The PDK used here is IHP SG13G2 with a modified .lib file: the timing, capacitance and power values were changed, while the .lef, .gds and wire RC files are unchanged. All results below are for the modified .lib, and differ from what the original PDK gives.

$ cat src/rtl/spi_mem_loader.sv
// spi_mem_loader: bit-serial host frames (start, 24b addr, WE, 16b data) turned into memory bus cycles.
// Optional SPI_LOADER_READ_EN adds bus reads with the 16 read bits shifted back out on o_spi_miso.
module spi_mem_loader (
    input  logic        i_clk,
    input  logic        i_rst_n,
    input  logic        i_enable,
    input  logic        i_spi_clk,
    input  logic        i_spi_mosi,
    output logic        o_spi_miso,
    output logic        o_req,
    output logic        o_we,
    output logic [23:0] o_addr,
    output logic [15:0] o_data,
    input  logic [15:0] i_data,
    input  logic        i_ack,
    input  logic        i_err,
    output logic        o_busy,
    output logic        o_err_sticky
);
    typedef enum logic [2:0] {IDLE, ADDR, WEBIT, DATA, BUS, DONE, RDOUT} state_t;
    state_t      state_q, state_d;
    logic [4:0]  cnt_q, cnt_d;
    logic [2:0]  sck_q, sck_d;
    logic [1:0]  mosi_q, mosi_d;
    logic [23:0] addr_q, addr_d;
    logic [15:0] data_q, data_d;
    logic        we_q, we_d, req_q, req_d, err_q, err_d;
    logic        rise, bit_in;
`ifdef SPI_LOADER_READ_EN
    logic [15:0] rdata_q, rdata_d;
`endif

    always_ff @(posedge i_clk or negedge i_rst_n) begin
        if (!i_rst_n) begin
            state_q <= IDLE;
            cnt_q   <= '0;
            sck_q   <= 3'b111;
            mosi_q  <= '0;
            addr_q  <= '0;
            data_q  <= '0;
            we_q    <= 1'b0;
            req_q   <= 1'b0;
            err_q   <= 1'b0;
`ifdef SPI_LOADER_READ_EN
            rdata_q <= '0;
`endif
        end else begin
            state_q <= state_d;
            cnt_q   <= cnt_d;
            sck_q   <= sck_d;
            mosi_q  <= mosi_d;
            addr_q  <= addr_d;
            data_q  <= data_d;
            we_q    <= we_d;
            req_q   <= req_d;
            err_q   <= err_d;
`ifdef SPI_LOADER_READ_EN
            rdata_q <= rdata_d;
`endif
        end
    end

    always_comb begin
        sck_d   = {sck_q[1:0], i_spi_clk};
        mosi_d  = {mosi_q[0], i_spi_mosi};
        // mosi_q[1] has the same synchroniser age as sck_q[1], so it is the bit under the edge
        rise    = sck_q[1] & ~sck_q[2];
        bit_in  = mosi_q[1];
        state_d = state_q;
        cnt_d   = cnt_q;
        addr_d  = addr_q;
        data_d  = data_q;
        we_d    = we_q;
        req_d   = req_q;
        err_d   = err_q;
`ifdef SPI_LOADER_READ_EN
        rdata_d = rdata_q;
`endif
        case (state_q)
            IDLE: if (rise && !bit_in) begin
                state_d = ADDR;
                cnt_d   = '0;
            end
            ADDR: if (rise) begin
                addr_d  = {bit_in, addr_q[23:1]};
                cnt_d   = (cnt_q == 5'd23) ? 5'd0 : cnt_q + 5'd1;
                state_d = (cnt_q == 5'd23) ? WEBIT : ADDR;
            end
            WEBIT: if (rise) begin
                we_d = bit_in;
`ifdef SPI_LOADER_READ_EN
                state_d = bit_in ? DATA : BUS;
                req_d   = !bit_in;
`else
                state_d = bit_in ? DATA : DONE;
`endif
            end
            DATA: if (rise) begin
                data_d  = {bit_in, data_q[15:1]};
                cnt_d   = (cnt_q == 5'd15) ? 5'd0 : cnt_q + 5'd1;
                state_d = (cnt_q == 5'd15) ? BUS : DATA;
                req_d   = (cnt_q == 5'd15);
            end
            BUS: if (i_ack || i_err) begin
                req_d   = 1'b0;
                state_d = DONE;
                err_d   = err_q | i_err;
`ifdef SPI_LOADER_READ_EN
                rdata_d = (i_ack && !i_err && !we_q) ? i_data : rdata_q;
`endif
            end
            DONE: if (rise) begin
`ifdef SPI_LOADER_READ_EN
                state_d = we_q ? IDLE : RDOUT;
                cnt_d   = '0;
`else
                state_d = IDLE;
`endif
            end
`ifdef SPI_LOADER_READ_EN
            RDOUT: if (rise) begin
                state_d = (cnt_q == 5'd15) ? IDLE : RDOUT;
                cnt_d   = cnt_q + 5'd1;
                rdata_d = {1'b0, rdata_q[15:1]};
            end
`endif
            default: state_d = IDLE;
        endcase
        if (!i_enable) begin
            state_d = IDLE;
            req_d   = 1'b0;
        end
    end

`ifdef SPI_LOADER_READ_EN
    assign o_spi_miso = (state_q == DONE) ? 1'b0 : (state_q == RDOUT) ? rdata_q[0] : 1'b1;
`else
    logic unused_data;
    assign unused_data = ^i_data;
    assign o_spi_miso  = (state_q != DONE);
`endif
    assign o_req        = req_q;
    assign o_we         = we_q;
    assign o_addr       = addr_q;
    assign o_data       = data_q;
    assign o_busy       = (state_q != IDLE);
    assign o_err_sticky = err_q;
endmodule
$ cat config.mk
export PLATFORM = ihp-sg13g2
export DESIGN_NAME = spi_mem_loader
export DESIGN_NICKNAME = d
export VERILOG_FILES = /design/src/rtl/spi_mem_loader.sv
export SDC_FILE = /design/constraint.sdc
export NUM_CORES = 1
export LEC_CHECK = 0
export BUFFER_PORTS_ARGS = -buffer_cell sg13g2_buf_2
export CAP_MARGIN = 10
export CORE_MARGIN = 30
export CORE_UTILIZATION = 48
export CTS_BUF_LIST = sg13g2_buf_4 sg13g2_buf_8
export CTS_CLUSTER_DIAMETER = 60
export DETAILED_ROUTE_END_ITERATION = 12
export GPL_TIMING_DRIVEN = 0
export LIB_FILES = /design/modified/sg13g2_stdcell_typ_1p20V_25C.lib
export PLACE_DENSITY_LB_ADDON = 0.08
export SLEW_MARGIN = 20
export SYNTH_ARGS = -nofsm -noshare
export SYNTH_HDL_FRONTEND = slang
export SYNTH_SLANG_ARGS = --single-unit
$ cat constraint.sdc
create_clock -name i_clk -period 0.8 [get_ports i_clk]
set_input_delay 0.16 -clock i_clk [delete_from_list [all_inputs] [get_ports i_clk]]
set_output_delay 0.16 -clock i_clk [all_outputs]
set_load 0.03 [all_outputs]
$ cat ihp-sg13g2_excerpts/config.mk
# Excerpt of ihp-sg13g2/config.mk
# The design's config.mk overrides what is set with ?=.
export DONT_USE_CELLS += \
sg13g2_lgcp_1 \
sg13g2_sighold \
sg13g2_slgcp_1 \
sg13g2_dfrbp_2
export IO_PLACER_V ?= Metal2
export IO_PLACER_H ?= Metal3
export CORE_MARGIN ?= 17.5
export PLACE_DENSITY ?= 0.65
export MIN_ROUTING_LAYER    ?= Metal2
export MAX_ROUTING_LAYER    ?= Metal5
$ cat ihp-sg13g2_excerpts/tech.lef
# Excerpt of ihp-sg13g2/lef/sg13g2_tech.lef
LAYER Metal2
  TYPE ROUTING ;
  DIRECTION VERTICAL ;
  PITCH 0.48 ;
  WIDTH 0.20 ;
END Metal2
LAYER Metal3
  TYPE ROUTING ;
  DIRECTION HORIZONTAL ;
  PITCH 0.42 ;
  WIDTH 0.20 ;
END Metal3
LAYER Metal4
  TYPE ROUTING ;
  DIRECTION VERTICAL ;
  PITCH 0.48 ;
  WIDTH 0.20 ;
END Metal4
LAYER Metal5
  TYPE ROUTING ;
  DIRECTION HORIZONTAL ;
  PITCH 0.42 ;
  WIDTH 0.20 ;
END Metal5
# Excerpt of ihp-sg13g2/lef/sg13g2_stdcell.lef
SITE CoreSite
  CLASS CORE ;
  SIZE 0.48 BY 3.78 ;
END CoreSite
$ cat ihp-sg13g2_excerpts/setRC.tcl
# Excerpt of ihp-sg13g2/setRC.tcl
# kohm/um and pF/um, for estimates until the routed wires are extracted.
set_layer_rc -layer Metal2 -resistance 2.53519E-03 -capacitance 1.69121E-04
set_layer_rc -layer Metal3 -resistance 1.54329E-03 -capacitance 1.82832E-04
set_layer_rc -layer Metal4 -resistance 6.31424E-04 -capacitance 1.66454E-04
set_layer_rc -layer Metal5 -resistance 6.84051E-04 -capacitance 8.57431E-05
set_wire_rc -signal -resistance 2.07259E-03 -capacitance 1.73072E-04
set_wire_rc -clock -resistance 2.48603E-03 -capacitance 1.44812E-04
$ cat ihp-sg13g2_excerpts/modified/cells.lib
/* Modified .lib (not the original IHP SG13G2 values) */
/* An excerpt, not the whole library; the values are the modified ones that the flow read. Cells:
   for some kinds of gate, the type with the most instances after synthesis of the first run. Some
   cells of the worst setup path after synthesis of the first run are included. Some of that path's
   arcs have their delay table, with only the index points near the path's slews and loads. Where
   several tables fit an arc's edges, the slowest sets its delay; tables that set no delay on this
   path are left out. Further tables are examples, with their first few index points only. Other
   cells, attributes and tables are omitted. */
/* /design/modified/sg13g2_stdcell_typ_1p20V_25C.lib (modified) */
library (sg13g2_stdcell_typ_1p20V_25C) {
  delay_model : table_lookup;
  capacitive_load_unit (1,pf);
  leakage_power_unit : "1pW";
  time_unit : "1ns";
  voltage_unit : "1V";
  nom_voltage : 1.2;
  power_lut_template (POWER_7x7ds1) {
    variable_1 : input_transition_time;
    variable_2 : total_output_net_capacitance;
  }
  lu_table_template (TIMING_DELAY_7x7ds1) {
    variable_1 : input_net_transition;
    variable_2 : total_output_net_capacitance;
  }
  power_lut_template (passive_POWER_7x1ds1) {
    variable_1 : input_transition_time;
  }
  cell (sg13g2_a21oi_1) {
    area : 9.072;
    cell_leakage_power : 62.9624;
    pin (Y) {
      direction : "output";
      function : "!((A1*A2)+B1)";
      timing () {
        related_pin : "A1";
        timing_sense : negative_unate;
        timing_type : combinational;
        cell_rise (TIMING_DELAY_7x7ds1) {
          index_1 ("0.0186, 0.0966, 0.174");
          index_2 ("0.001, 0.0234");
          values ( \
            "0.0417501, 0.159046", \
            "0.0646565, 0.187934", \
            "0.0771956, 0.212222" \
          );
        }
      }
    }
    pin (A1) {
      direction : "input";
      capacitance : 0.0030742;
    }
    pin (A2) {
      direction : "input";
      capacitance : 0.00311048;
    }
    pin (B1) {
      direction : "input";
      capacitance : 0.00293586;
    }
  }
  cell (sg13g2_and3_1) {
    area : 12.7008;
    cell_leakage_power : 129.063;
    pin (X) {
      direction : "output";
      function : "(A*B*C)";
      timing () {
        related_pin : "A";
        timing_sense : positive_unate;
        timing_type : combinational;
        cell_rise (TIMING_DELAY_7x7ds1) {
          index_1 ("0.0186, 0.0966, 0.174");
          index_2 ("0.001, 0.0234, 0.039");
          values ( \
            "0.0755163, 0.139027, 0.175956", \
            "0.102228, 0.166167, 0.203338", \
            "0.121673, 0.186902, 0.224091" \
          );
        }
      }
    }
    pin (A) {
      direction : "input";
      capacitance : 0.00327108;
    }
    pin (B) {
      direction : "input";
      capacitance : 0.00324359;
    }
    pin (C) {
      direction : "input";
      capacitance : 0.003254;
    }
  }
  cell (sg13g2_buf_2) {
    area : 9.072;
    cell_leakage_power : 127.081;
    pin (X) {
      direction : "output";
      function : "A";
    }
    pin (A) {
      direction : "input";
      capacitance : 0.00309073;
    }
  }
  cell (sg13g2_buf_8) {
    area : 23.5872;
    pin (X) {
      direction : "output";
      function : "A";
      timing () {
        related_pin : "A";
        timing_sense : positive_unate;
        timing_type : combinational;
        cell_rise (TIMING_DELAY_7x7ds1) {
          index_1 ("0.0186, 0.0966");
          index_2 ("0.001, 0.1872, 0.312");
          values ( \
            "0.0335222, 0.0772266, 0.103547", \
            "0.0562071, 0.100617, 0.126848" \
          );
        }
      }
    }
    pin (A) {
      direction : "input";
      capacitance : 0.0101076;
    }
  }
  cell (sg13g2_dfrbpq_1) {
    area : 48.9888;
    cell_leakage_power : 413.518;
    pin (Q) {
      direction : "output";
      function : "IQ";
      timing () {
        related_pin : "CLK";
        timing_sense : non_unate;
        timing_type : rising_edge;
        cell_rise (TIMING_DELAY_7x7ds1) {
          index_1 ("0.0186, 0.0966");
          index_2 ("0.001, 0.0234");
          values ( \
            "0.090661, 0.128502", \
            "0.112452, 0.150627" \
          );
        }
      }
    }
    pin (CLK) {
      direction : "input";
      capacitance : 0.00384986;
      internal_power () {
        rise_power (passive_POWER_7x1ds1) {
          index_1 ("0.0186, 0.0966");
          values ( \
            "0.0109363, 0.0105539" \
          );
        }
      }
    }
    pin (D) {
      direction : "input";
      capacitance : 0.00197327;
    }
    pin (RESET_B) {
      direction : "input";
      capacitance : 0.00707046;
    }
    ff (IQ,IQN) {
      clear : "RESET_B'";
      clocked_on : "CLK";
      next_state : "D";
    }
  }
  cell (sg13g2_inv_1) {
    area : 5.4432;
    cell_leakage_power : 34.0217;
    pin (Y) {
      direction : "output";
      function : "!(A)";
      timing () {
        related_pin : "A";
        timing_sense : negative_unate;
        timing_type : combinational;
        cell_rise (TIMING_DELAY_7x7ds1) {
          index_1 ("0.0186, 0.0966");
          index_2 ("0.001, 0.0234, 0.039");
          values ( \
            "0.0141896, 0.0585789, 0.0884145", \
            "0.027485, 0.0878915, 0.118916" \
          );
        }
      }
    }
    pin (A) {
      direction : "input";
      capacitance : 0.0031542;
    }
  }
  cell (sg13g2_mux2_1) {
    area : 18.144;
    cell_leakage_power : 182.291;
    pin (X) {
      direction : "output";
      function : "(!S*A0)+(S*A1)";
      timing () {
        related_pin : "S";
        timing_sense : negative_unate;
        timing_type : combinational;
        when : "(A0 * !A1)";
        cell_rise (TIMING_DELAY_7x7ds1) {
          index_1 ("0.0186, 0.0966");
          index_2 ("0.001, 0.0234, 0.039");
          values ( \
            "0.0774265, 0.123819, 0.153086", \
            "0.0997382, 0.1462, 0.175477" \
          );
        }
      }
      internal_power () {
        related_pin : "S";
        rise_power (POWER_7x7ds1) {
          index_1 ("0.0186, 0.0966");
          index_2 ("0.001, 0.0234, 0.039");
          values ( \
            "0.00953061, 0.00993024, 0.00995911", \
            "0.0094347, 0.00981407, 0.00987539" \
          );
        }
      }
    }
    pin (A0) {
      direction : "input";
      capacitance : 0.00269713;
    }
    pin (A1) {
      direction : "input";
      capacitance : 0.00279807;
    }
    pin (S) {
      direction : "input";
      capacitance : 0.0048988;
    }
  }
  cell (sg13g2_nand2_1) {
    area : 7.2576;
    cell_leakage_power : 82.8705;
    pin (Y) {
      direction : "output";
      function : "!(A*B)";
    }
    pin (A) {
      direction : "input";
      capacitance : 0.00375171;
    }
    pin (B) {
      direction : "input";
      capacitance : 0.00387156;
    }
  }
  cell (sg13g2_nand2_2) {
    area : 10.8864;
    pin (Y) {
      direction : "output";
      function : "!(A*B)";
      timing () {
        related_pin : "B";
        timing_sense : negative_unate;
        timing_type : combinational;
        cell_fall (TIMING_DELAY_7x7ds1) {
          index_1 ("0.0186, 0.0966, 0.174");
          index_2 ("0.001, 0.0468, 0.078");
          values ( \
            "0.031192, 0.123862, 0.1857", \
            "0.0533406, 0.158242, 0.220746", \
            "0.0657755, 0.187584, 0.252919" \
          );
        }
      }
    }
    pin (A) {
      direction : "input";
      capacitance : 0.00726911;
    }
    pin (B) {
      direction : "input";
      capacitance : 0.00742707;
    }
  }
  cell (sg13g2_nor2_1) {
    area : 7.2576;
    cell_leakage_power : 40.6325;
    pin (Y) {
      direction : "output";
      function : "!(A+B)";
    }
    pin (A) {
      direction : "input";
      capacitance : 0.00443939;
    }
    pin (B) {
      direction : "input";
      capacitance : 0.00426183;
    }
  }
  cell (sg13g2_nor2_2) {
    area : 10.8864;
    pin (Y) {
      direction : "output";
      function : "!(A+B)";
      timing () {
        related_pin : "B";
        timing_sense : negative_unate;
        timing_type : combinational;
        cell_rise (TIMING_DELAY_7x7ds1) {
          index_1 ("0.0186, 0.0966, 0.174");
          index_2 ("0.001, 0.0234");
          values ( \
            "0.0205002, 0.0655494", \
            "0.034046, 0.0879397", \
            "0.0410164, 0.106665" \
          );
        }
      }
    }
    pin (A) {
      direction : "input";
      capacitance : 0.00847285;
    }
    pin (B) {
      direction : "input";
      capacitance : 0.00818231;
    }
  }
  cell (sg13g2_o21ai_1) {
    area : 9.072;
    cell_leakage_power : 92.4472;
    pin (Y) {
      direction : "output";
      function : "!((A1+A2)*B1)";
      timing () {
        related_pin : "A1";
        timing_sense : negative_unate;
        timing_type : combinational;
        cell_rise (TIMING_DELAY_7x7ds1) {
          index_1 ("0.0186, 0.0966");
          index_2 ("0.001, 0.0234, 0.039");
          values ( \
            "0.0380997, 0.127467, 0.188661", \
            "0.0543485, 0.145938, 0.207293" \
          );
        }
      }
      internal_power () {
        related_pin : "B1";
        rise_power (POWER_7x7ds1) {
          index_1 ("0.0186, 0.0966");
          index_2 ("0.001, 0.0234");
          values ( \
            "0.00176066, 0.00229458", \
            "0.00160122, 0.0020492" \
          );
        }
      }
    }
    pin (A1) {
      direction : "input";
      capacitance : 0.00411329;
    }
    pin (A2) {
      direction : "input";
      capacitance : 0.00407553;
    }
    pin (B1) {
      direction : "input";
      capacitance : 0.00391575;
    }
  }
  cell (sg13g2_or4_1) {
    area : 14.5152;
    cell_leakage_power : 81.9119;
    pin (X) {
      direction : "output";
      function : "(A+B+C+D)";
      timing () {
        related_pin : "A";
        timing_sense : positive_unate;
        timing_type : combinational;
        cell_rise (TIMING_DELAY_7x7ds1) {
          index_1 ("0.0186, 0.0966");
          index_2 ("0.001, 0.0234, 0.039");
          values ( \
            "0.0439075, 0.0891742, 0.117894", \
            "0.0719095, 0.117077, 0.145807" \
          );
        }
      }
    }
    pin (A) {
      direction : "input";
      capacitance : 0.00263961;
    }
    pin (B) {
      direction : "input";
      capacitance : 0.00254709;
    }
    pin (C) {
      direction : "input";
      capacitance : 0.00251368;
    }
    pin (D) {
      direction : "input";
      capacitance : 0.00242994;
    }
  }
}
The following results are with the modified .lib, not the original.
---- Word level (Yosys, flattened, before mapping) ----
Index checks and enable logic that the tools add are counted.
operators by class
  add/sub/neg operators ................... 1
  multiply operators ...................... 0
  divide/modulo/power cells ............... 0
  magnitude comparators ................... 0
  equality and inequality tests ........... 18
  shifts and indexed selects .............. 0
  mux-type cells .......................... 21
  bitwise gates (word level) .............. 3
  reductions and logical operators ........ 13
operators with widths
  operator             count
  $mux 3               9
  $mux 5               5
  $ne 3x3->1 const B   7
  $pmux 3 s6           1
  $pmux 5 s3           1
  $reduce_and 2->1     4
  $eq 3x2->1 const B   2
  $eq 3x3->1 const B   2
  $ne 2x2->1 const B   3
  $reduce_and 6->1     1
  $reduce_bool 3->1    2
  $add 5x1->5 const B  1
  $eq 5x4->1 const B   1
  $eq 5x5->1 const B   1
  $reduce_and 4->1     1
  $eq 3x1->1 const B   1
  $logic_not 3->1      1
  $mux 1               3
  $ne 3x1->1 const B   1
  $reduce_and 3->1     1
  $mux 2               1
  $pmux 1 s2           1
  $and 1x1->1          1
  $logic_and 1x1->1    1
  4 further kinds      4
storage, ports and cells
  bits in registers ....................... 56
  latch bits .............................. 0
  RAM bits ................................ 0
  bits in read-only memories .............. 0
  input bits .............................. 23
  output and inout port bits .............. 45
  word-level logic and storage cells ...... 65
  memories kept ........................... 0

---- Logic depth before layout (Yosys ltp) ----
Gate-level depths: netlist of the first run.
  depth after elaboration ................. 6
  mapped depth ............................ 6

---- Worst setup path before layout of the first run ----
No wires, ideal clock.
  kind .................................... register to register
  start point ............................. reg state_q[0]
  end point ............................... reg data_q[10] (netlist: o_data[10])
  setup time .............................. 67 ps
  data arrival time ....................... 628 ps
  data required time ...................... 733 ps
  slack ................................... 105 ps
  stages on the path, launching flop included .. 7
  cells stage by stage .................... dfrbpq_1 > buf_8 > nand2b_2 > nor2_2 > nand2_2 > buf_4 > mux2_1
on the way
  cells in the longest elaborated chain, start to end .. 2
ends and longest elaborated chain
  element                            RTL line  text
  from (decl)                        21        state_t state_q, state_d;
  from (signal assigned)             48        state_q <= state_d;
  $eq 3x2->1                         79        case (state_q)
  $reduce_and 2->1 (no source line)  n/a
  to (signal assigned)               53        data_q <= data_d;
  to (decl)                          26        logic [15:0] data_q, data_d;
Every way passes these cells.
A chain may end at the register's enable or synchronous reset.

---- Final worst setup path of the first run ----
  start point ............................. reg state_q[0]
  end point ............................... reg data_q[8] (netlist: o_data[8])
Same word-level chain as after synthesis.

---- Cells and area after synthesis of the first run, for the excerpt's cell types ----
cells by type
  cell type                      count  area of all instances (µm²)
  dfrbpq_1                       56     2743.4
  mux2_1                         42     762.0
  o21ai_1                        12     108.9
  nand2_1                        11     79.8
  nor2_1                         10     72.6
  a21oi_1                        9      81.6
  inv_1                          5      27.2
  buf_2                          3      27.2
  buf_8                          1      23.6
  or4_1                          1      14.5
  and3_1                         1      12.7
  nand2_2                        1      10.9
  nor2_2                         1      10.9
  types not in the excerpt (15)  26     275.7
  total                          179    4251.0

---- Cell delays on the worst setup path before layout of the first run ----
No wires, ideal clock.
start of the path
  kind .................................... register to register
  clock arrival at the launching flip-flop .. 0.0000 ns
arc by arc
  cell type  timing arc  transitions   slew at the input (ns)  fanout  load (pF)  cell delay (ns)  arrival at the output (ns)
  dfrbpq_1   CLK to Q    rise to rise  0.0000                  1       0.0103     0.1011           0.1011
  buf_8      A to X      rise to rise  0.0306                  10      0.0411     0.0464           0.1476
  nand2b_2   B to Y      rise to fall  0.0205                  7       0.0358     0.0983           0.2458
  nor2_2     B to Y      fall to rise  0.1088                  5       0.0217     0.0866           0.3325
  nand2_2    B to Y      rise to fall  0.0769                  8       0.0375     0.1288           0.4613
  buf_4      A to X      fall to fall  0.1146                  10      0.0485     0.0836           0.5449
  mux2_1     S to X      fall to rise  0.0320                  1       0.0020     0.0832           0.6281
at the end point
  data arrival time ....................... 0.6281 ns
  data required time ...................... 0.7328 ns
  slack ................................... 0.1047 ns

The following results are with the modified .lib, not the original.
==> results.py, run 1 <==
metrics = {
    "logic_synthesis": {
        "synth_sequential_area_ratio_pct": 64.5,
        "syn-mean-instance-area_um2": 23.7,
        "syn-num-nets": 202,
        "ys_types": 28,
        "netlist_instances": 179,
        "synth_warnings": 1,
        "area_share_of_the_largest_cell_type_after_synthesis_pct": 64.5,
        "mappedNetlistArea_um2": 4250,
        "synth_top_area_cell": "sg13g2_dfrbpq_1",
        "yosys-top-cells-area": "sg13g2_dfrbpq_1 (65%), sg13g2_mux2_1 (18%), sg13g2_o21ai_1 (2.6%), sg13g2_a21oi_1 (1.9%), sg13g2_nand2_1 (1.9%)",
        "ys_ff_latch": 56,
    },
    "sta": {
        "timing.max_slew.rel_slack_pct": 91.7,
        "max_slew.worst_pin.slew_ns": 0.208,
        "fmax_mhz": 1340,
        "skew_ns": 0.00285,
        "rsz0062_at_grt": "false",
        "share_of_the_cycle_needed_by_the_critical_path_after_routing_pct": 93.6,
        "number_of_max_fanout_violations_in_the_final_report": 0,
        "timing_hold_violations_final": 0,
        "timing_max_transition_violations_final": 0,
        "timing.setup.tns_ns": 0,
        "final_period_minus_worst_setup_slack_ns": 0.748,
        "setup-violations-final": 0,
    },
    "finish": {
        "fillCellCount": 442,
        "insertedDiodeCount": 0,
        "area.growth.synth_to_final_pct": 19.6,
        "post_route_cells_drive_above_1_share_pct": 30.2,
        "instances_no_fill": 265,
        "fin_nets": 290,
    },
    "setup_path": {
        "timing.critical_path.fanout_max": 8,
        "critical_path_required_ns": 0.87,
        "cp-start-kind": "register",
        "critPathKind": "reg -> reg",
        "cp_data_arrival_time_ns": 0.82,
        "critical_path.most_common_cell": "sg13g2_buf_4",
        "cp_cell_sequence": "buf_8 > buf_4 > nand2b_2 > buf_4 > nor2_2 > nand2_2 > buf_4 > buf_2 > mux2_1",
        "crit_buf_inv": 5,
        "cp_slowest_stage_delay_ns": 0.11,
        "r2r_end": "o_data[8]",
        "setup.reg_to_reg.worst_slack_ns": 0.05,
        "timing.critical_path.max_delay_family": "buffers and inverters",
        "cp.depth": 9,
        "worst-r2r-cell-count": 9,
        "cp-end-kind": "register",
        "r2r_start": "state_q[0]",
        "timing.critical_path.slowest_stage_cell": "sg13g2_dfrbpq_1",
    },
    "worst_hold_path": {
        "hp-class": "in -> reg",
        "worstHoldPathCells": 1,
        "worst_hold_startpoint": "i_spi_mosi",
        "hold_end": "mosi_q[0]",
    },
    "route": {
        "detail_route.wl_per_cell_um": 30.0,
        "wl_metal2_um": 4400,
        "metal3_length_um": 3300,
        "metal4_wirelength_um": 261,
        "drt-pass1-iter-count": 4,
        "postRouteAntennaNets": 0,
        "initialDrtViolationCount": 75,
        "totalWireLength_um": 7960,
        "post-route-drc-count": 0,
        "vias": 1629,
        "viasPerCell": 6.15,
    },
    "floorplan": {
        "ios": 68,
        "row_count": 24,
        "die-area_um2": 23700,
        "chipWidth_um": 154,
        "well_tap_cells": 0,
        "area_of_the_core_um2": 8490,
        "initial_core_util_pct": 50.1,
        "die_height_um": 154,
    },
    "cts": {
        "clock_latency_reported_for_the_late_side_of_the_worst_skew_pair_ns": 0.14,
        "clk_path_buf_depth": 2,
        "h-tree-depth": 3,
        "clock-sinks": 56,
        "cts_root_cell": "sg13g2_buf_4",
        "tritoncts.num_buffers": 9,
        "clock_transition_at_the_registers_of_the_reported_paths_ns": 0.03,
        "cts_tree": "built",
    },
    "global_routing": {
        "grt_start_max_net_pins": 9,
        "gr-total-overflow": 0,
        "first_global_vias": 1733,
        "antenna_found_initial": 0,
        "grt_util_all_layers_pct": 4.62,
        "grt_pass1_wl_um": 12100,
    },
    "power_and_ir_drop": {
        "pwr_density_cell_nw_per_um2": 1080,
        "internal_power_mw": 4.49,
        "ir_drop_mv": 11.2,
        "power_switching_mw": 0.992,
        "post-layout-total-power_mw": 5.48,
        "p_clk_share_pct": 20.1,
        "p_sw_share_pct": 18.1,
        "power_frac_seq_pct": 72.2,
        "leakagePower_nw": 167,
        "logic_pwr_share_pct": 7.8,
    },
    "outcome": {
        "run_status": "completed",
    },
    "placed_design": {
        "place.detailed.hpwl_um": 6230,
        "place.gp.congestion": 0.509,
        "count_of_input_and_output_buffers": 51,
        "dp_cells": 245,
    },
    "job": {
        "max_cap_viol_count": 0,
    },
}
==> layout by cell type, fill, tap and decap left out, types with 3 or more instances in the layout <==
| cell type | count |
|---|---|
| sg13g2_a21oi_1 | 9 |
| sg13g2_buf_4 | 15 |
| sg13g2_dfrbpq_1 | 56 |
| sg13g2_inv_1 | 5 |
| sg13g2_o21ai_1 | 12 |
| sg13g2_nor2_1 | 10 |
| sg13g2_nor2b_1 | 3 |
| sg13g2_nand2_1 | 10 |
| sg13g2_mux2_1 | 42 |
| sg13g2_a22oi_1 | 3 |
| sg13g2_buf_1 | 19 |
| sg13g2_nand3_1 | 3 |
| sg13g2_nand2b_1 | 3 |
| sg13g2_buf_2 | 57 |
==> synthesized netlist by cell type <==
cell,instances
sg13g2_dfrbpq_1,56
sg13g2_mux2_1,42
sg13g2_o21ai_1,12
sg13g2_nand2_1,11
sg13g2_nor2_1,10
sg13g2_a21oi_1,9
sg13g2_inv_1,5
sg13g2_a22oi_1,3
sg13g2_buf_2,3
sg13g2_nand2b_1,3
sg13g2_nand3_1,3
sg13g2_nor2b_1,3
sg13g2_nor3_1,3
sg13g2_nand2b_2,2
sg13g2_a221oi_1,1
sg13g2_and2_1,1
sg13g2_and3_1,1
sg13g2_buf_1,1
sg13g2_buf_4,1
sg13g2_buf_8,1
sg13g2_nand2_2,1
sg13g2_nand3b_1,1
sg13g2_nand4_1,1
sg13g2_nor2_2,1
sg13g2_nor3_2,1
sg13g2_nor4_1,1
sg13g2_or2_1,1
sg13g2_or4_1,1
==> metal layers <==
layer   vias to the layer above  part of all wire (%)  track usage (%)
Metal2                      736                    55             12.0
Metal4                        0                   3.3            0.153
Metal5                        -                     0                0
Metal1                      848                     -                -
Metal3                       45                    41             6.89
==> power groups by stage <==
stage / Clock (mW) / Combinational (mW) / Sequential (mW)
after floorplan: 0 / 0.158 / 4.05
after global routing: 1.22 / 0.458 / 3.96
after CTS: 1.13 / 0.422 / 3.95
after detailed placement: 0 / 0.411 / 3.99
after global placement: 0 / 0.379 / 3.98
final: 1.10 / 0.426 / 3.95
==> cells by family (layout without fill, tap and decap cells) <==
family                 Yosys count  count (layout)  synth area share [%]
multiplexers                    42              42                  17.9
flip-flops                      56              56                  64.5
AO/OA/AOI/OAI                   25              25                  5.59
buffers and inverters           11              97                  2.35
AND/OR/NAND/NOR                 45              45                  9.60
==> metrics by stage <==
step / hold slack, ns / util (%) / instance area [um2] / worst slack (ns)
after floorplan: 0.106 / - / 4250 / 0.105
after global placement: 0.107 / 55.5 / 4710 / 0.0261
after detailed placement: 0.107 / 56.8 / 4820 / -0.235
after CTS: 0.0687 / 59.1 / 5020 / 0.00179
after global routing: 0.0588 / 59.9 / 5090 / 0.00117
final: 0.0751 / 59.9 / 5090 / 0.0516
==> final cells by class <==
class	instances	area, um2	area share [%]
timing repair buffer	77	693	13.6
multi-input combinational	112	1420	27.9
buffer	6	72.6	1.43
sequential	56	2740	53.9
inverter	5	27.2	0.535
clock buffer	9	131	2.57
==> how the worst max path moves through the flow <==
stage,from,to,slack (ns)
finish,state_q[0],o_data[8],0.05
global route,state_q[2],o_spi_miso,0.001
CTS,state_q[0],o_data[12],0.002
detailed placement,state_q[0],o_data[15],-0.23
global placement,i_rst_n,o_data[0],0.03
floorplan,state_q[0],o_data[10],0.10
==> timing repair <==
item | 4_1_cts | 5_1_grt
gates resized for setup | 3 | 8
setup endpoints to repair | 42 | 35
hold buffers | 0 | 0
setup buffers | 7 | 4
hold endpoints to repair | 0 | 0
pin swaps | 1 | 3
==> flip-flops by register name, summed over array words and instances, names as in the netlist <==
signal,cells
mosi_q,2
o_we,1
o_err_sticky,1
sck_q,3
o_req,1
o_data,16
state_q,3
o_addr,24
cnt_q,5
No activity file was read; power rests on OpenSTA's default activity.
==> run 2: changes to the inputs <==
ABC_AREA = 1   (was not set)
CORE_UTILIZATION = 58   (was 48)
GPL_ROUTABILITY_DRIVEN = 0   (was not set)
clock period = 0.9 ns   (was 0.8 ns; I/O delays follow)
The following results are with the modified .lib, not the original.
==> results.py, run 2 <==
metrics = {
    "outcome": {
        "run_status": "completed",
    },
    "logic_synthesis": {
        "synth_warnings": 1,
        "synth_sequential_area_ratio_pct": 63.6,
        "area_share_of_the_largest_cell_type_after_synthesis_pct": 63.6,
        "syn-mean-instance-area_um2": 17.3,
        "cell_with_the_most_instances_after_synthesis": "sg13g2_dfrbpq_1",
        "mappedNetlistArea_um2": 4320,
        "synth_flop_cell": "sg13g2_dfrbpq_1",
        "netlist_instances": 249,
        "post_synth_most_frequent_cells": "sg13g2_dfrbpq_1 (56), sg13g2_o21ai_1 (36), sg13g2_nand2_1 (32)",
        "ys_types": 19,
        "ys_ff_latch": 56,
        "yosys-top-cells-area": "sg13g2_dfrbpq_1 (64%), sg13g2_o21ai_1 (7.6%), sg13g2_nand2_1 (5.4%), sg13g2_nor2_1 (5.0%), sg13g2_a21oi_1 (5.0%)",
        "syn-num-nets": 272,
        "synth_top_area_cell": "sg13g2_dfrbpq_1",
    },
    "global_routing": {
        "grt_pass1_wl_um": 12400,
        "gr-total-overflow": 0,
        "grt_util_all_layers_pct": 5.14,
        "antenna_found_initial": 0,
        "first_global_vias": 1923,
        "grt_start_max_net_pins": 9,
    },
    "placed_design": {
        "place.detailed.hpwl_um": 6440,
        "dp_cells": 318,
        "post_dp_cell_area_um2": 4910,
        "pre_cts_slack_ns": -0.0153,
        "count_of_input_and_output_buffers": 51,
    },
    "power_and_ir_drop": {
        "p_clk_share_pct": 11.0,
        "leakagePower_nw": 109,
        "logic_pwr_share_pct": 31.7,
        "pwr_density_cell_nw_per_um2": 1740,
        "post-layout-total-power_mw": 8.83,
        "p_sw_share_pct": 33.2,
        "ir_drop_mv": 12.9,
        "power_switching_mw": 2.93,
        "power_frac_seq_pct": 57.3,
        "internal_power_mw": 5.90,
    },
    "worst_hold_path": {
        "worst_hold_startpoint": "i_spi_mosi",
        "hp-class": "in -> reg",
    },
    "cts": {
        "clock-sinks": 56,
        "h-tree-depth": 3,
        "tritoncts.num_buffers": 9,
        "cts_tree": "built",
        "post_cts_hold_buffers": 0,
        "cts_root_cell": "sg13g2_buf_4",
        "clock_transition_at_the_registers_of_the_reported_paths_ns": 0.03,
        "clk_path_buf_depth": 2,
        "clock_latency_reported_for_the_late_side_of_the_worst_skew_pair_ns": 0.13,
    },
    "setup_path": {
        "critical_path_required_ns": 0.96,
        "timing.critical_path.fanout_max": 8,
        "critPathKind": "reg -> reg",
        "r2r_start": "state_q[1]",
        "cp-start-kind": "register",
        "cp-end-kind": "register",
        "cp_data_arrival_time_ns": 0.88,
        "cp-startpoint": "state_q[1]",
    },
    "route": {
        "wl_metal2_um": 4290,
        "postRouteAntennaNets": 0,
        "totalWireLength_um": 8060,
        "detail_route.wl_per_cell_um": 24.5,
        "initialDrtViolationCount": 89,
        "post-route-drc-count": 0,
        "metal3_length_um": 3750,
        "metal4_wirelength_um": 15,
        "drt-pass1-iter-count": 4,
        "vias": 1810,
        "viasPerCell": 5.50,
    },
    "sta": {
        "timing.setup.tns_ns": 0,
        "timing.max_slew.rel_slack_pct": 92.2,
        "fmax_mhz": 1210,
        "timing_max_transition_violations_final": 0,
        "rsz0062_at_grt": "false",
        "final_period_minus_worst_setup_slack_ns": 0.824,
        "number_of_max_fanout_violations_in_the_final_report": 0,
        "timing_hold_violations_final": 0,
        "share_of_the_cycle_needed_by_the_critical_path_after_routing_pct": 91.6,
        "skew_ns": 0.00195,
        "setup_ws_ns": 0.0758,
        "max_slew.worst_pin.slew_ns": 0.196,
        "setup-violations-final": 0,
    },
    "floorplan": {
        "row_count": 22,
        "area_of_the_core_um2": 7150,
        "die_height_um": 146,
        "chipWidth_um": 146,
        "initial_core_util_pct": 60.4,
        "well_tap_cells": 0,
        "ios": 68,
        "die-area_um2": 21400,
    },
    "finish": {
        "fillCellCount": 347,
        "insertedDiodeCount": 0,
        "post_route_standard_cell_area_excluding_fillers_um2": 5060,
        "highest_count_cells_in_the_layout_ignoring_fill_and_taps": "sg13g2_buf_2 (59), sg13g2_dfrbpq_1 (56), sg13g2_o21ai_1 (36)",
        "multiInputGateArea_um2": 1280,
        "instances_no_fill": 329,
        "layout_commonest_cell": "sg13g2_buf_2",
        "post_route_cells_drive_above_1_share_pct": 25.8,
        "sequential_cell_area_um2": 2740,
        "largest_register_ffs": 24,
        "area.growth.synth_to_final_pct": 17.3,
        "fin_nets": 354,
    },
    "job": {
        "max_cap_viol_count": 0,
    },
}
==> run 2: logic make-up after synthesis <==
| kind of cell | Yosys count | share of synthesized area (%) |
|---|---|---|
| multiplexers | 2 | 0.841 |
| AND/OR/NAND/NOR | 84 | 15.4 |
| flip-flops | 56 | 63.6 |
| buffers and inverters | 45 | 6.98 |
| AO/OA/AOI/OAI | 62 | 13.2 |
==> run 2: path summary, 6_finish.rpt <==
check | to | slack [ns] | cells past startpoint
min in group asynchronous | o_we | 0.30 | 3
min reg2reg | mosi_q[1] | 0.11 | 0
min | mosi_q[0] | 0.1 | 1
max in group asynchronous | sck_q[0] | 0.25 | 5
max reg2reg | o_addr[10] | 0.08 | 9
max | o_addr[10] | 0.08 | 9
==> run 2: metal layers <==
| metal | up-vias | global-route usage, % | share of wire [%] |
|---|---|---|---|
| Metal2 | 803 | 12.5 | 53 |
| Metal5 | - | 0 | 0 |
| Metal1 | 1003 | - | - |
| Metal3 | 4 | 8.51 | 47 |
| Metal4 | 0 | 0 | 0.19 |
==> run 2: layout make-up <==
cell class	instances	share of cell area, %
multi-input combinational	148	25.2
timing repair buffer	71	12.1
inverter	36	4.05
buffer	9	1.90
clock buffer	9	2.58
sequential	56	54.2
==> run 2: power by group through the flow <==
stage,Sequential (mW),Combinational [mW],Clock [mW]
after floorplan,5.80,1.01,0
after global placement,5.08,2.76,0
after detailed placement,5.09,2.86,0
after CTS,5.07,2.86,0.993
after global routing,5.14,3.08,1.06
final,5.06,2.80,0.971
==> run 2: per-stage QoR <==
step | utilization [%] | hold WS [ns]
global placement | 66.9 | 0.106
floorplan | - | 0.106
detailed placement | 68.7 | 0.107
CTS | 70.6 | 0.0884
global route | 70.9 | 0.0785
finish | 70.9 | 0.0964
==> run 2: repair_timing <==
item,in CTS,in global routing
pin swaps,0,1
setup buffers,0,2
resized for setup,1,3
endpoints found under the setup margin,10,17
==> run 2: worst max-delay path: stages, from the launching register on <==
cell             delay [ns]
sg13g2_dfrbpq_1        0.15
sg13g2_inv_2           0.04
sg13g2_nand2_1         0.08
sg13g2_nor2_2          0.08
sg13g2_nand2_2         0.06
sg13g2_buf_4           0.05
sg13g2_buf_2           0.07
sg13g2_buf_4           0.05
sg13g2_buf_2           0.07
sg13g2_a21oi_1         0.09
==> run 3: changes to the inputs <==
ABC_AREA = 0   (was 1)
The following results are with the modified .lib, not the original.
==> results.py, run 3 (synthesis results as in run 1) <==
metrics = {
    "finish": {
        "post_route_standard_cell_area_excluding_fillers_um2": 5000,
        "finalCoreUtilization_pct": 70.7,
        "area.growth.synth_to_final_pct": 17.5,
        "layout_commonest_cell": "sg13g2_dfrbpq_1",
        "largest_register_ffs": 24,
        "post_route_cells_drive_above_1_share_pct": 27.4,
        "insertedDiodeCount": 0,
        "highest_count_cells_in_the_layout_ignoring_fill_and_taps": "sg13g2_dfrbpq_1 (56), sg13g2_buf_2 (54), sg13g2_mux2_1 (42)",
        "fin_nets": 284,
        "instances_no_fill": 259,
    },
    "floorplan": {
        "ios": 68,
        "chipWidth_um": 146,
        "initial_core_util_pct": 60.2,
        "well_tap_cells": 0,
        "die_height_um": 146,
        "area_of_the_core_um2": 7070,
        "die-area_um2": 21200,
        "row_count": 22,
    },
    "setup_path": {
        "timing.critical_path.fanout_max": 8,
        "critPathKind": "reg -> reg",
        "cp-startpoint": "sck_q[1]",
        "r2r_start": "sck_q[1]",
        "cp_data_arrival_time_ns": 0.90,
        "cp-start-kind": "register",
        "critical_path_required_ns": 0.97,
        "cp-end-kind": "register",
    },
    "route": {
        "detail_route.wl_per_cell_um": 28.9,
        "initialDrtViolationCount": 83,
        "postRouteAntennaNets": 0,
        "drt-pass1-iter-count": 4,
        "post-route-drc-count": 0,
        "viasPerCell": 6.22,
        "vias": 1610,
        "totalWireLength_um": 7480,
    },
    "sta": {
        "timing_hold_violations_final": 0,
        "rsz0062_at_grt": "false",
        "share_of_the_cycle_needed_by_the_critical_path_after_routing_pct": 92.2,
        "fmax_mhz": 1210,
        "max_slew.worst_pin.slew_ns": 0.216,
        "skew_ns": 0.00257,
        "final_period_minus_worst_setup_slack_ns": 0.830,
        "timing.setup.tns_ns": 0,
        "timing_max_transition_violations_final": 0,
        "timing.max_slew.rel_slack_pct": 91.4,
        "setup_ws_ns": 0.0702,
        "setup-violations-final": 0,
        "number_of_max_fanout_violations_in_the_final_report": 0,
        "hold_slack_ns": 0.0936,
    },
    "cts": {
        "clock-sinks": 56,
        "clock_latency_reported_for_the_late_side_of_the_worst_skew_pair_ns": 0.14,
        "cts_tree": "built",
        "clock_transition_at_the_registers_of_the_reported_paths_ns": 0.03,
        "clk_path_buf_depth": 2,
        "cts_root_cell": "sg13g2_buf_4",
        "post_cts_hold_buffers": 0,
        "h-tree-depth": 3,
        "tritoncts.num_buffers": 9,
    },
    "power_and_ir_drop": {
        "post-layout-total-power_mw": 4.84,
        "ir_drop_mv": 7.62,
        "pwr_density_cell_nw_per_um2": 969,
        "leakagePower_nw": 110,
    },
    "worst_hold_path": {
        "worst_hold_startpoint": "i_spi_mosi",
        "hp-class": "in -> reg",
    },
    "outcome": {
        "run_status": "completed",
    },
    "global_routing": {
        "grt_util_all_layers_pct": 4.77,
        "gr-total-overflow": 0,
        "grt_start_max_net_pins": 9,
        "antenna_found_initial": 0,
        "grt_pass1_wl_um": 11400,
        "first_global_vias": 1648,
    },
    "placed_design": {
        "post_dp_cell_area_um2": 4820,
        "pre_cts_slack_ns": 0.0117,
        "count_of_input_and_output_buffers": 51,
        "place.detailed.hpwl_um": 5860,
        "dp_cells": 245,
    },
    "job": {
        "max_cap_viol_count": 0,
    },
}
[run 3: cell count changes in the layout (fill, tap and decap cells not counted), moves of 3 or more]
| cell | delta |
|---|---|
| sg13g2_a21oi_1 | -15 |
| sg13g2_a22oi_1 | +3 |
| sg13g2_buf_1 | +3 |
| sg13g2_buf_2 | -5 |
| sg13g2_inv_1 | -26 |
| sg13g2_inv_2 | -5 |
| sg13g2_mux2_1 | +40 |
| sg13g2_nand2_1 | -20 |
| sg13g2_nand2b_2 | +3 |
| sg13g2_nor2_1 | -20 |
| sg13g2_nor2_2 | -4 |
| sg13g2_nor2b_1 | -3 |
| sg13g2_o21ai_1 | -24 |
[run 3: routing by layer]
layer | track usage [%] | routed length [um] | vias up
Metal2 | 12.9 | 4250 | 730
Metal4 | 0 | 202 | 0
Metal5 | 0 | 0 | -
Metal3 | 6.88 | 3020 | 43
Metal1 | - | - | 837
[run 3: layout make-up]
cell class | instances | area, um2
Fill cell | 335 | 2070
Inverter | 5 | 27.2
Buffer | 6 | 72.6
Sequential cell | 56 | 2740
Clock buffer | 9 | 131
Timing Repair Buffer | 71 | 608
Multi-Input combinational cell | 112 | 1410
[run 3: critical path, stage by stage (launching register included)]
cell and delay (ns):
sg13g2_dfrbpq_1 0.11, sg13g2_nand2b_2 0.17, sg13g2_nor2_2 0.11, sg13g2_nand2_2 0.10
sg13g2_buf_4 0.06, sg13g2_buf_1 0.10, sg13g2_mux2_1 0.11
[run 3: path summary, 6_finish.rpt]
check,endpoint,slack [ns],cells after the start
max,o_data[15],0.07,6
max reg2reg,o_data[15],0.07,6
min,mosi_q[0],0.09,1
min in group asynchronous,o_data[4],0.34,3
min reg2reg,mosi_q[1],0.11,0
max in group asynchronous,o_data[14],0.31,4
[run 3: repair_timing]
action | 4_1_cts | 5_1_grt
setup buffers | 0 | 5
setup endpoints to repair | 0 | 25
gates resized for setup | 0 | 1
[run 3: power by group]
group / total, mW / internal (mW) / switching (mW)
sequential: 3.51 / 3.46 / 0.0570
combinational: 0.353 / 0.136 / 0.217
clock: 0.972 / 0.378 / 0.595
total: 4.84 / 3.97 / 0.869
